[config.mk]
export PLATFORM = ihp-sg13g2
export DESIGN_NAME = lcd_dma_scheduler
export DESIGN_NICKNAME = d
export VERILOG_FILES = /design/src/rtl/lcd_dma_scheduler.sv
export SDC_FILE = /design/constraint.sdc
export NUM_CORES = 1
export LEC_CHECK = 0
export ABC_AREA = 1
export BUFFER_PORTS_ARGS = -buffer_cell sg13g2_buf_2
export CORE_MARGIN = 22
export CORE_UTILIZATION = 55
export DETAILED_ROUTE_END_ITERATION = 10
export PLACE_DENSITY_LB_ADDON = 0.15
export REMOVE_ABC_BUFFERS = 1
export SETUP_SLACK_MARGIN = 0.5
export SYNTH_ARGS = -nofsm -noshare
export SYNTH_HDL_FRONTEND = slang
export SYNTH_SLANG_ARGS = --single-unit
[constraint.sdc]
create_clock -name CLK -period 3.3 [get_ports CLK]
set_clock_uncertainty 0.15 [all_clocks]
set_input_delay 0.165 -clock CLK [delete_from_list [all_inputs] [get_ports CLK]]
set_output_delay 0.165 -clock CLK [all_outputs]
set_load 0.02 [all_outputs]
[src/rtl/lcd_dma_scheduler.sv]
// Frame-level burst sequencer for the LCD HP reader: walks a framebuffer in fixed
// bursts, issuing one only when the pixel FIFO can absorb it, and restarts on FRAME_START.
module lcd_dma_scheduler #(
    parameter int BURST_SIZE = 8,
    parameter int FIFO_DEPTH = 1024,
    parameter int LEN_BITS   = 20
) (
    input  logic                          CLK,
    input  logic                          RESET,
    input  logic                          ENABLE,
    input  logic [29:0]                   BUFFER_START_ADDR,
    input  logic [LEN_BITS-1:0]           FRAME_WORDS,
    input  logic                          FRAME_START,
    input  logic [$clog2(FIFO_DEPTH):0]   FIFO_LEVEL,
    input  logic                          DMA_READY,
    input  logic                          DMA_RD_DATA_VALID,
    output logic                          DMA_START,
    output logic [29:0]                   DMA_RD_ADDR,
    output logic                          FRAME_DONE,
    output logic                          BUSY
);

    localparam int LVL_W = $clog2(FIFO_DEPTH) + 1;
    localparam int RX_W  = $clog2(BURST_SIZE + 1);

    localparam logic [LVL_W-1:0]    SPACE_LIMIT = LVL_W'(FIFO_DEPTH - BURST_SIZE);
    localparam logic [LEN_BITS-1:0] BURST_LEN   = LEN_BITS'(BURST_SIZE);
    localparam logic [29:0]         BURST_STEP  = 30'(BURST_SIZE);
    localparam logic [RX_W-1:0]     RX_LAST     = RX_W'(BURST_SIZE);
    localparam logic [RX_W-1:0]     RX_ONE      = RX_W'(1);

    localparam logic [2:0] ST_IDLE       = 3'd0;
    localparam logic [2:0] ST_WAIT_SPACE = 3'd1;
    localparam logic [2:0] ST_ISSUE      = 3'd2;
    localparam logic [2:0] ST_WAIT_DATA  = 3'd3;
    localparam logic [2:0] ST_SETTLE     = 3'd4;

    logic [2:0]          state_reg,     state_next;
    logic [29:0]         addr_reg,      addr_next;
    logic [LEN_BITS-1:0] remaining_reg, remaining_next;
    logic [RX_W-1:0]     rx_reg,        rx_next;
    logic                pending_reg,   pending_next;
    logic [29:0]         rd_addr_reg,   rd_addr_next;
    logic                done_reg,      done_next;
    logic                busy_reg,      busy_next;

    logic [RX_W-1:0]     rx_inc;
    logic                space_ok;

    assign rx_inc   = rx_reg + RX_ONE;
    assign space_ok = ENABLE && DMA_READY && (FIFO_LEVEL <= SPACE_LIMIT);

    always_comb begin
        state_next     = state_reg;
        addr_next      = addr_reg;
        remaining_next = remaining_reg;
        rx_next        = rx_reg;
        pending_next   = pending_reg;
        rd_addr_next   = rd_addr_reg;
        done_next      = 1'b0;
        busy_next      = busy_reg;

        case (state_reg)
            ST_IDLE: begin
                if (FRAME_START) begin
                    addr_next      = BUFFER_START_ADDR;
                    remaining_next = FRAME_WORDS;
                    pending_next   = 1'b0;
                    if (FRAME_WORDS == '0) begin
                        done_next = 1'b1;
                        busy_next = 1'b0;
                    end else begin
                        state_next = ST_WAIT_SPACE;
                        busy_next  = 1'b1;
                    end
                end
            end
            ST_WAIT_SPACE: begin
                // A restart here wins over a burst that would otherwise start now.
                if (FRAME_START) begin
                    addr_next      = BUFFER_START_ADDR;
                    remaining_next = FRAME_WORDS;
                    pending_next   = 1'b0;
                    if (FRAME_WORDS == '0) begin
                        state_next = ST_IDLE;
                        done_next  = 1'b1;
                        busy_next  = 1'b0;
                    end
                end else if (space_ok) begin
                    state_next   = ST_ISSUE;
                    rd_addr_next = addr_reg;
                end
            end
            ST_ISSUE: begin
                rx_next    = '0;
                state_next = ST_WAIT_DATA;
                if (FRAME_START) pending_next = 1'b1;
            end
            ST_WAIT_DATA: begin
                if (FRAME_START) pending_next = 1'b1;
                if (DMA_RD_DATA_VALID) begin
                    rx_next = rx_inc;
                    if (rx_inc == RX_LAST) begin
                        state_next     = ST_SETTLE;
                        addr_next      = addr_reg + BURST_STEP;
                        remaining_next = (remaining_reg >= BURST_LEN) ?
                                         (remaining_reg - BURST_LEN) : '0;
                    end
                end
            end
            ST_SETTLE: begin
                // FIFO_LEVEL now reflects the last word of the burst.
                if (pending_reg || FRAME_START) begin
                    addr_next      = BUFFER_START_ADDR;
                    remaining_next = FRAME_WORDS;
                    pending_next   = 1'b0;
                    if (FRAME_WORDS == '0) begin
                        state_next = ST_IDLE;
                        done_next  = 1'b1;
                        busy_next  = 1'b0;
                    end else begin
                        state_next = ST_WAIT_SPACE;
                    end
                end else if (remaining_reg == '0) begin
                    state_next = ST_IDLE;
                    done_next  = 1'b1;
                    busy_next  = 1'b0;
                end else begin
                    state_next = ST_WAIT_SPACE;
                end
            end
            default: begin
                state_next = ST_IDLE;
                busy_next  = 1'b0;
            end
        endcase
    end

    always_ff @(posedge CLK) begin
        if (RESET) begin
            state_reg     <= ST_IDLE;
            addr_reg      <= '0;
            remaining_reg <= '0;
            rx_reg        <= '0;
            pending_reg   <= 1'b0;
            rd_addr_reg   <= '0;
            done_reg      <= 1'b0;
            busy_reg      <= 1'b0;
        end else begin
            state_reg     <= state_next;
            addr_reg      <= addr_next;
            remaining_reg <= remaining_next;
            rx_reg        <= rx_next;
            pending_reg   <= pending_next;
            rd_addr_reg   <= rd_addr_next;
            done_reg      <= done_next;
            busy_reg      <= busy_next;
        end
    end

    assign DMA_START   = (state_reg == ST_ISSUE);
    assign DMA_RD_ADDR = rd_addr_reg;
    assign FRAME_DONE  = done_reg;
    assign BUSY        = busy_reg;

endmodule
==> results of run 1 <==
-- cell type report --
cell class / instances / area (µm²)
Clock buffer: 17 / 392
Clock inverter: 6 / 32.7
Fill cell: 730 / 4010
Sequential cell: 90 / 4410
Multi-Input combinational cell: 426 / 3850
Inverter: 86 / 475
Tie cell: 90 / 653
Timing Repair Buffer: 199 / 2100
-- logic make-up (layout without fill, tap and decap cells) --
family,after synthesis,in the layout,share of synthesized area (%)
other cells,1,90,0.0806
simple gates,198,198,18.5
flops,90,90,49.0
buf+inv,119,308,8.13
xor+xnor,5,5,0.806
compound gates,223,223,23.4
-- critical path: stages, from the launching register on --
cell                  delay, ns
sg13g2_dfrbpq_1            0.21
sg13g2_nand2_1             0.12
sg13g2_nor3_2              0.14
sg13g2_nand4_1             0.25
sg13g2_nor3_2              0.15
sg13g2_nand3_1             0.17
sg13g2_nor3_1              0.17
sg13g2_nand3_1             0.21
sg13g2_xor2_1              0.14
sg13g2_a21oi_1             0.09
sg13g2_o21ai_1             0.06
sg13g2_a21oi_1             0.07
sg13g2_dlygate4sd3_1       0.37
-- synth_stat cells (all sizes together) --
library cell / instances
a221oi: 11
nand2: 85
and2: 5
nand3: 17
and3: 1
dfrbpq: 90
or3: 1
nor2: 36
nor3: 21
xor2: 1
nand2b: 15
a21oi: 117
xnor2: 4
inv: 86
tiehi: 1
a22oi: 1
o21ai: 87
nand4: 3
nor2b: 6
nand3b: 3
nor4: 5
buf: 33
a21o: 7
-- power by group through the flow --
stage / Combinational (W) / Sequential [W] / Clock [W]
after floorplan: 0.000183 / 0.00163 / 0
after global placement: 0.000267 / 0.00163 / 0
after detailed placement: 0.000277 / 0.00164 / 0
after CTS: 0.000316 / 0.00162 / 0.000663
after global routing: 0.000360 / 0.00163 / 0.000700
final: 0.000322 / 0.00162 / 0.000648
-- routing by layer --
layer,track usage (%),vias to the layer above,part of all wire [%]
Metal5,0,-,0
Metal4,0.410,0,2.5
Metal3,13.2,97,42
Metal2,23.3,2117,56
Metal1,-,2657,-
-- cell usage in the layout, fill, tap and decap left out, types with 14 or more instances in the layout --
master | synthesis | final
sg13g2_dfrbpq_1 | 90 | 90
sg13g2_buf_1 | 32 | 47
sg13g2_buf_8 | 1 | 16
sg13g2_o21ai_1 | 87 | 87
sg13g2_nand2b_1 | 14 | 14
sg13g2_nand2_1 | 84 | 84
sg13g2_inv_1 | 84 | 90
sg13g2_tiehi | 1 | 90
sg13g2_dlygate4sd3_1 | 0 | 53
sg13g2_a21oi_1 | 117 | 117
sg13g2_buf_2 | 0 | 99
sg13g2_nor2_1 | 34 | 34
sg13g2_nor3_1 | 15 | 15
sg13g2_nand3_1 | 17 | 17
-- repair_timing --
action                                 in CTS  in global routing
endpoints found under the hold margin      54                  0
hold buffers                               53                  0
setup buffers                               0                  0
-- metrics by stage --
| stage | total power [W] | cells | setup WS [ns] | instance area [µm²] |
|---|---|---|---|---|
| 2_1_floorplan | 0.00181 | 692 | 0.143 | 9390 |
| 3_3_place_gp | 0.00190 | 838 | 1.14 | 10600 |
| 3_5_place_dp | 0.00191 | 838 | 1.02 | 10600 |
| 4_1_cts | 0.00260 | 914 | 0.937 | 11900 |
| 5_1_grt | 0.00269 | 914 | 0.637 | 11900 |
| 6_report | 0.00259 | 914 | 0.887 | 11900 |
-- worst min-delay path by stage --
stage               slack (ns)  cells past startpoint                           end
floorplan                 0.07                      1     addr_reg[17]$_SDFFE_PP0P_
global placement          0.12                      2  DMA_RD_ADDR[12]$_SDFFE_PP0P_
detailed placement        0.13                      2  DMA_RD_ADDR[18]$_SDFFE_PP0P_
CTS                       0.02                      4     addr_reg[13]$_SDFFE_PP0P_
global route              0.01                      4     addr_reg[13]$_SDFFE_PP0P_
finish                    0.03                      4     addr_reg[13]$_SDFFE_PP0P_
==> flow_metrics.env, run 1 <==
export IMPL_synth_seq_cells=90
export IMPL_combPwrFrac_pct=12.4
export IMPL_period_needed_ns=2.41
export IMPL_pins_over_their_fanout_limit=1
export IMPL_die_h_um=172
export IMPL_cts_sinks=90
export IMPL_worstReg2RegEnd="addr_reg[25]$_SDFFE_PP0P_"
export IMPL_number_of_global_route_vias_before_repair=5078
export IMPL_setup_repair_after_global_routing_missed_its_margin="false"
export IMPL_worstSetupStartpoint="addr_reg[4]$_SDFFE_PP0P_"
export IMPL_die_x_um=172
export IMPL_proportion_of_layout_cells_with_a_drive_suffix_above_1_pct=14.0
export IMPL_timing_reg2reg_setup_slack_ns=0.89
export IMPL_yosys_area_top_type="sg13g2_dfrbpq_1"
export IMPL_power_share_sequential_pct=62.5
export IMPL_worstReg2RegStart="addr_reg[4]$_SDFFE_PP0P_"
export IMPL_routed_wl_mm=19.0
export IMPL_clock_power_share_pct=25.0
export IMPL_finalMaxSlewViolations=0
export IMPL_wire_length_per_cell_um=20.7
export IMPL_vias=4871
export IMPL_global_route_overflow_total=0
export IMPL_yosysWarnings=1
export IMPL_mean_instance_size_in_the_synthesized_netlist_um2=14.2
export IMPL_cts_root_buf="sg13g2_buf_4"
export IMPL_fin_setup_tns_ns=0
export IMPL_floorplan_die_area_um2=29600
export IMPL_final_hold_violation_count=0
export IMPL_detailedRoute_firstPassIterationCount=4
export IMPL_cts_clk_slew_worst_paths_ns=0.03
export IMPL_static_leakage_power_nw=321
export IMPL_peakVddDrop_uv=2710
export IMPL_outcome="finished with violations"
export IMPL_placement_io_buffers=99
export IMPL_end_kind="flip-flop"
export IMPL_routed_length_on_metal2_mm=10.6
export IMPL_std_cell_rows=33
export IMPL_seq_area_frac_synth_pct=49.0
export IMPL_hold_worst_slack_ns=0.0283
export IMPL_timing_critical_path_fanout_max=4
export IMPL_tightest_slew_ns=0.375
export IMPL_io_pin_count=100
export IMPL_worstHoldStart="BUFFER_START_ADDR[13]"
export IMPL_max_slew_margin_rel_pct=85.0
export IMPL_n_antenna_cell=0
export IMPL_grt_max_degree=17
export IMPL_setup_worst_path_class="flip-flop to flip-flop"
export IMPL_detail_route_drc_violations=0
export IMPL_p_switching_w=0.000502
export IMPL_place_gp_congestion=0.553
export IMPL_cells_after_synth=636
export IMPL_drt_antenna_violating_nets=0
export IMPL_post_synth_top_area_fraction_pct=49.0
export IMPL_violations="fanout limit"
export IMPL_wl_metal3_mm=7.91
export IMPL_cts_max_path_buffers=2
export IMPL_clock_tree_from_tritoncts="built"
export IMPL_timing_critical_path_to="addr_reg[25]$_SDFFE_PP0P_"
export IMPL_post_drt_via_cell_ratio=5.33
export IMPL_cellPowerDensity_nw_per_um2=217
export IMPL_wl_metal4_um=476
export IMPL_p_int_w=0.00209
export IMPL_max_clock_freq_ghz=0.414
export IMPL_worst_endpoint_arrival_ns=2.48
export IMPL_gr_usage_all_layers_pct=8.90
export IMPL_core_um2=15900
export IMPL_cp_data_required_time_ns=3.37
export IMPL_min_delay_path_class="input pin to flip-flop"
export IMPL_r2r_cells=12
export IMPL_sw_frac_of_total_pct=19.4
export IMPL_max_cap_viol_count=0
export IMPL_n_tap_cell=0
export IMPL_post_cts_resized_instances=0
export IMPL_antenna_found_initial=0
export IMPL_synth_lib_cells_used_distinct=30
export IMPL_critical_path_startpoint_type="flip-flop"
export IMPL_worstSkewPairLatency_ns=0.34
export IMPL_hpwl_mm=14.5
export IMPL_start_util_pct=56.5
export IMPL_final_core_util_pct=74.8
export IMPL_timing_final_crit_share_pct=73.1
export IMPL_syn_to_final_growth_pct=32.4
export IMPL_timing_final_setup_violations=0
export IMPL_synth_top_cells_by_area="sg13g2_dfrbpq_1 (49%), sg13g2_a21oi_1 (12%), sg13g2_o21ai_1 (8.8%)"
export IMPL_fin_nets=977
export IMPL_wire_length_of_the_first_global_routing_pass_mm=30.4
export IMPL_htree_num_levels=4
export IMPL_first_iter_violations=271
export IMPL_cts_buffers_inserted=17
export IMPL_synth_cell_area_um2=9000
Power figures use the tool's default switching activity.
==> run 2: changes to the inputs <==
==> constraint.sdc (replaced) <==
create_clock -name CLK -period 2.48 [get_ports CLK]
set_clock_uncertainty 0.15 [all_clocks]
set_input_delay 0.124 -clock CLK [delete_from_list [all_inputs] [get_ports CLK]]
set_output_delay 0.124 -clock CLK [all_outputs]
set_load 0.02 [all_outputs]
==> run 2 against run 1 <==
Net effect: the flow still finishes with violations (fanout limit); critical path depth grew 10; sequential cell count unchanged; routed wire length is 10% higher.
==> flow_metrics.env, run 2 (synthesis gave the netlist of run 1 again) <==
export IMPL_mostFrequentLayoutCells="sg13g2_a21oi_1 (116), sg13g2_buf_2 (111), sg13g2_tiehi (90)"
export IMPL_min_delay_path_class="input pin to flip-flop"
export IMPL_cts_sinks=90
export IMPL_wl_metal4_um=935
export IMPL_tightest_slew_ns=0.274
export IMPL_cts_max_path_buffers=2
export IMPL_placement_io_buffers=99
export IMPL_global_route_overflow_total=0
export IMPL_detailedRoute_firstPassIterationCount=4
export IMPL_number_of_global_route_vias_before_repair=5076
export IMPL_peakVddDrop_uv=5870
export IMPL_post_drt_via_cell_ratio=5.46
export IMPL_layout_filler_cells=665
export IMPL_first_iter_violations=335
export IMPL_finalWorstSetupSlack_ns=0.466
export IMPL_max_clock_freq_ghz=0.497
export IMPL_r2r_cells=22
export IMPL_pins_over_their_fanout_limit=1
export IMPL_grt_max_degree=17
export IMPL_worstSetupStartpoint="addr_reg[3]$_SDFFE_PP0P_"
export IMPL_wire_length_of_the_first_global_routing_pass_mm=31.6
export IMPL_n_tap_cell=0
export IMPL_drt_antenna_violating_nets=0
export IMPL_p_int_w=0.00281
export IMPL_detail_route_drc_violations=0
export IMPL_combPwrFrac_pct=13.5
export IMPL_worstSkewPairLatency_ns=0.34
export IMPL_cts_clk_slew_worst_paths_ns=0.04
export IMPL_outcome="finished with violations"
export IMPL_finalMaxSlewViolations=0
export IMPL_routed_wl_mm=20.9
export IMPL_finalPower_w=0.00350
export IMPL_worst_endpoint_arrival_ns=2.07
export IMPL_worstReg2RegEnd="addr_reg[6]$_SDFFE_PP0P_"
export IMPL_critical_path_startpoint_type="flip-flop"
export IMPL_cellPowerDensity_nw_per_um2=282
export IMPL_place_gp_congestion=0.555
export IMPL_antenna_found_initial=0
export IMPL_routed_length_on_metal2_mm=11.5
export IMPL_fin_nets=1029
export IMPL_grt_util_metal4_pct=0.347
export IMPL_htree_num_levels=4
export IMPL_core_um2=15900
export IMPL_top_usage_layer="Metal2"
export IMPL_io_pin_count=100
export IMPL_period_needed_ns=2.01
export IMPL_timing_reg2reg_setup_slack_ns=0.47
export IMPL_std_cell_rows=33
export IMPL_sw_frac_of_total_pct=19.8
export IMPL_die_x_um=172
export IMPL_hpwl_mm=15.0
export IMPL_gr_usage_metal2_pct=24.7
export IMPL_worstReg2RegStart="addr_reg[3]$_SDFFE_PP0P_"
export IMPL_sequential_cell_area_um2=4420
export IMPL_timing_final_setup_violations=0
export IMPL_clock_power_share_pct=24.8
export IMPL_hold_worst_slack_ns=0.0915
export IMPL_p_switching_w=0.000695
export IMPL_place_worst_setup_slack_ns=0.179
export IMPL_syn_to_final_growth_pct=38.0
export IMPL_timing_critical_path_to="addr_reg[6]$_SDFFE_PP0P_"
export IMPL_die_h_um=172
export IMPL_max_slew_margin_rel_pct=89.1
export IMPL_metal3_usage_pct=13.4
export IMPL_timing_critical_path_fanout_max=3
export IMPL_fin_setup_tns_ns=0
export IMPL_n_antenna_cell=0
export IMPL_setup_worst_path_class="flip-flop to flip-flop"
export IMPL_floorplan_die_area_um2=29600
export IMPL_vias=5277
export IMPL_cts_root_buf="sg13g2_buf_4"
export IMPL_timing_final_crit_share_pct=81.2
export IMPL_final_hold_violation_count=0
export IMPL_violations="fanout limit"
export IMPL_start_util_pct=56.5
export IMPL_max_cap_viol_count=0
export IMPL_wire_length_per_cell_um=21.6
export IMPL_proportion_of_layout_cells_with_a_drive_suffix_above_1_pct=16.8
export IMPL_cts_buffers_inserted=17
export IMPL_static_leakage_power_nw=305
export IMPL_layout_commonest_cell="sg13g2_a21oi_1"
export IMPL_cp_data_required_time_ns=2.54
export IMPL_setup_repair_after_global_routing_missed_its_margin="true"
export IMPL_gr_usage_all_layers_pct=9.25
export IMPL_power_share_sequential_pct=61.7
export IMPL_clock_tree_from_tritoncts="built"
export IMPL_wl_metal3_mm=8.51
export IMPL_end_kind="flip-flop"
export IMPL_multi_input_combinational_cell_area_um2=3900
==> run 2: worst min path at each step <==
stage | from | to | slack, ns | depth (start not counted)
final | FIFO_LEVEL[10] | DMA_RD_ADDR[7]$_SDFFE_PP0P_ | 0.09 | 6
after detailed placement | RESET | rx_reg[0]$_SDFFE_PP0P_ | 0.13 | 2
after floorplan | RESET | addr_reg[17]$_SDFFE_PP0P_ | 0.03 | 1
after CTS | FIFO_LEVEL[10] | state_reg[2]$_SDFFE_PP0P_ | 0.08 | 10
after global placement | DMA_RD_ADDR[16]$_SDFFE_PP0P_ | DMA_RD_ADDR[16]$_SDFFE_PP0P_ | 0.12 | 2
after global routing | FIFO_LEVEL[10] | DMA_RD_ADDR[7]$_SDFFE_PP0P_ | 0.10 | 6
==> run 2: final cells by class <==
cell class | instances | share of cell area [%]
Timing Repair Buffer | 251 | 20.5
Multi-Input combinational cell | 426 | 31.4
Clock buffer | 17 | 3.16
Inverter | 86 | 3.86
Sequential cell | 90 | 35.6
Tie cell | 90 | 5.26
Clock inverter | 6 | 0.263
==> run 2: timing repair <==
| action | 4_1_cts | 5_1_grt |
|---|---|---|
| cloned | 0 | 0 |
| hold endpoints to repair | 58 | 0 |
| hold buffers | 54 | 0 |
| setup buffers | 8 | 38 |
| resized for setup | 1 | 26 |
| pin swaps | 8 | 24 |
| setup endpoints to repair | 31 | 56 |
==> run 2: power groups by stage <==
stage / Combinational [W] / Clock (W) / Sequential [W]
floorplan: 0.000243 / 0 / 0.00217
global placement: 0.000358 / 0 / 0.00217
detailed placement: 0.000370 / 0 / 0.00218
CTS: 0.000432 / 0.000882 / 0.00216
global route: 0.000526 / 0.000926 / 0.00217
finish: 0.000474 / 0.000867 / 0.00216
==> run 2: per-stage QoR <==
stage / cell area, µm² / instances / utilization [%]
finish: 12400 / 966 / 78.0
global route: 12400 / 966 / 78.0
floorplan: 9390 / 692 / -
global placement: 10700 / 843 / 67.1
detailed placement: 10700 / 843 / 67.1
CTS: 12100 / 928 / 75.7
==> run 2: per-layer routing <==
metal	part of all wire, %	vias up
Metal1	-	2762
Metal3	41	172
Metal2	55	2343
Metal4	4.5	0
Metal5	0	-
==> run 2: critical path, cell delays in order, from the launching register on <==
cell and delay (ns):
sg13g2_dfrbpq_2 0.20, sg13g2_nand2_2 0.06, sg13g2_buf_1 0.08, sg13g2_buf_1 0.07, sg13g2_buf_1 0.07, sg13g2_buf_1 0.06, sg13g2_buf_1 0.06, sg13g2_buf_1 0.06
sg13g2_buf_1 0.07, sg13g2_buf_1 0.07, sg13g2_buf_1 0.06, sg13g2_buf_1 0.07, sg13g2_buf_1 0.08, sg13g2_buf_1 0.07, sg13g2_buf_1 0.06, sg13g2_buf_1 0.06
sg13g2_buf_1 0.06, sg13g2_buf_2 0.09, sg13g2_nor2_2 0.06, sg13g2_nand2_2 0.06, sg13g2_o21ai_1 0.10, sg13g2_nand2_1 0.08, sg13g2_a21oi_1 0.08
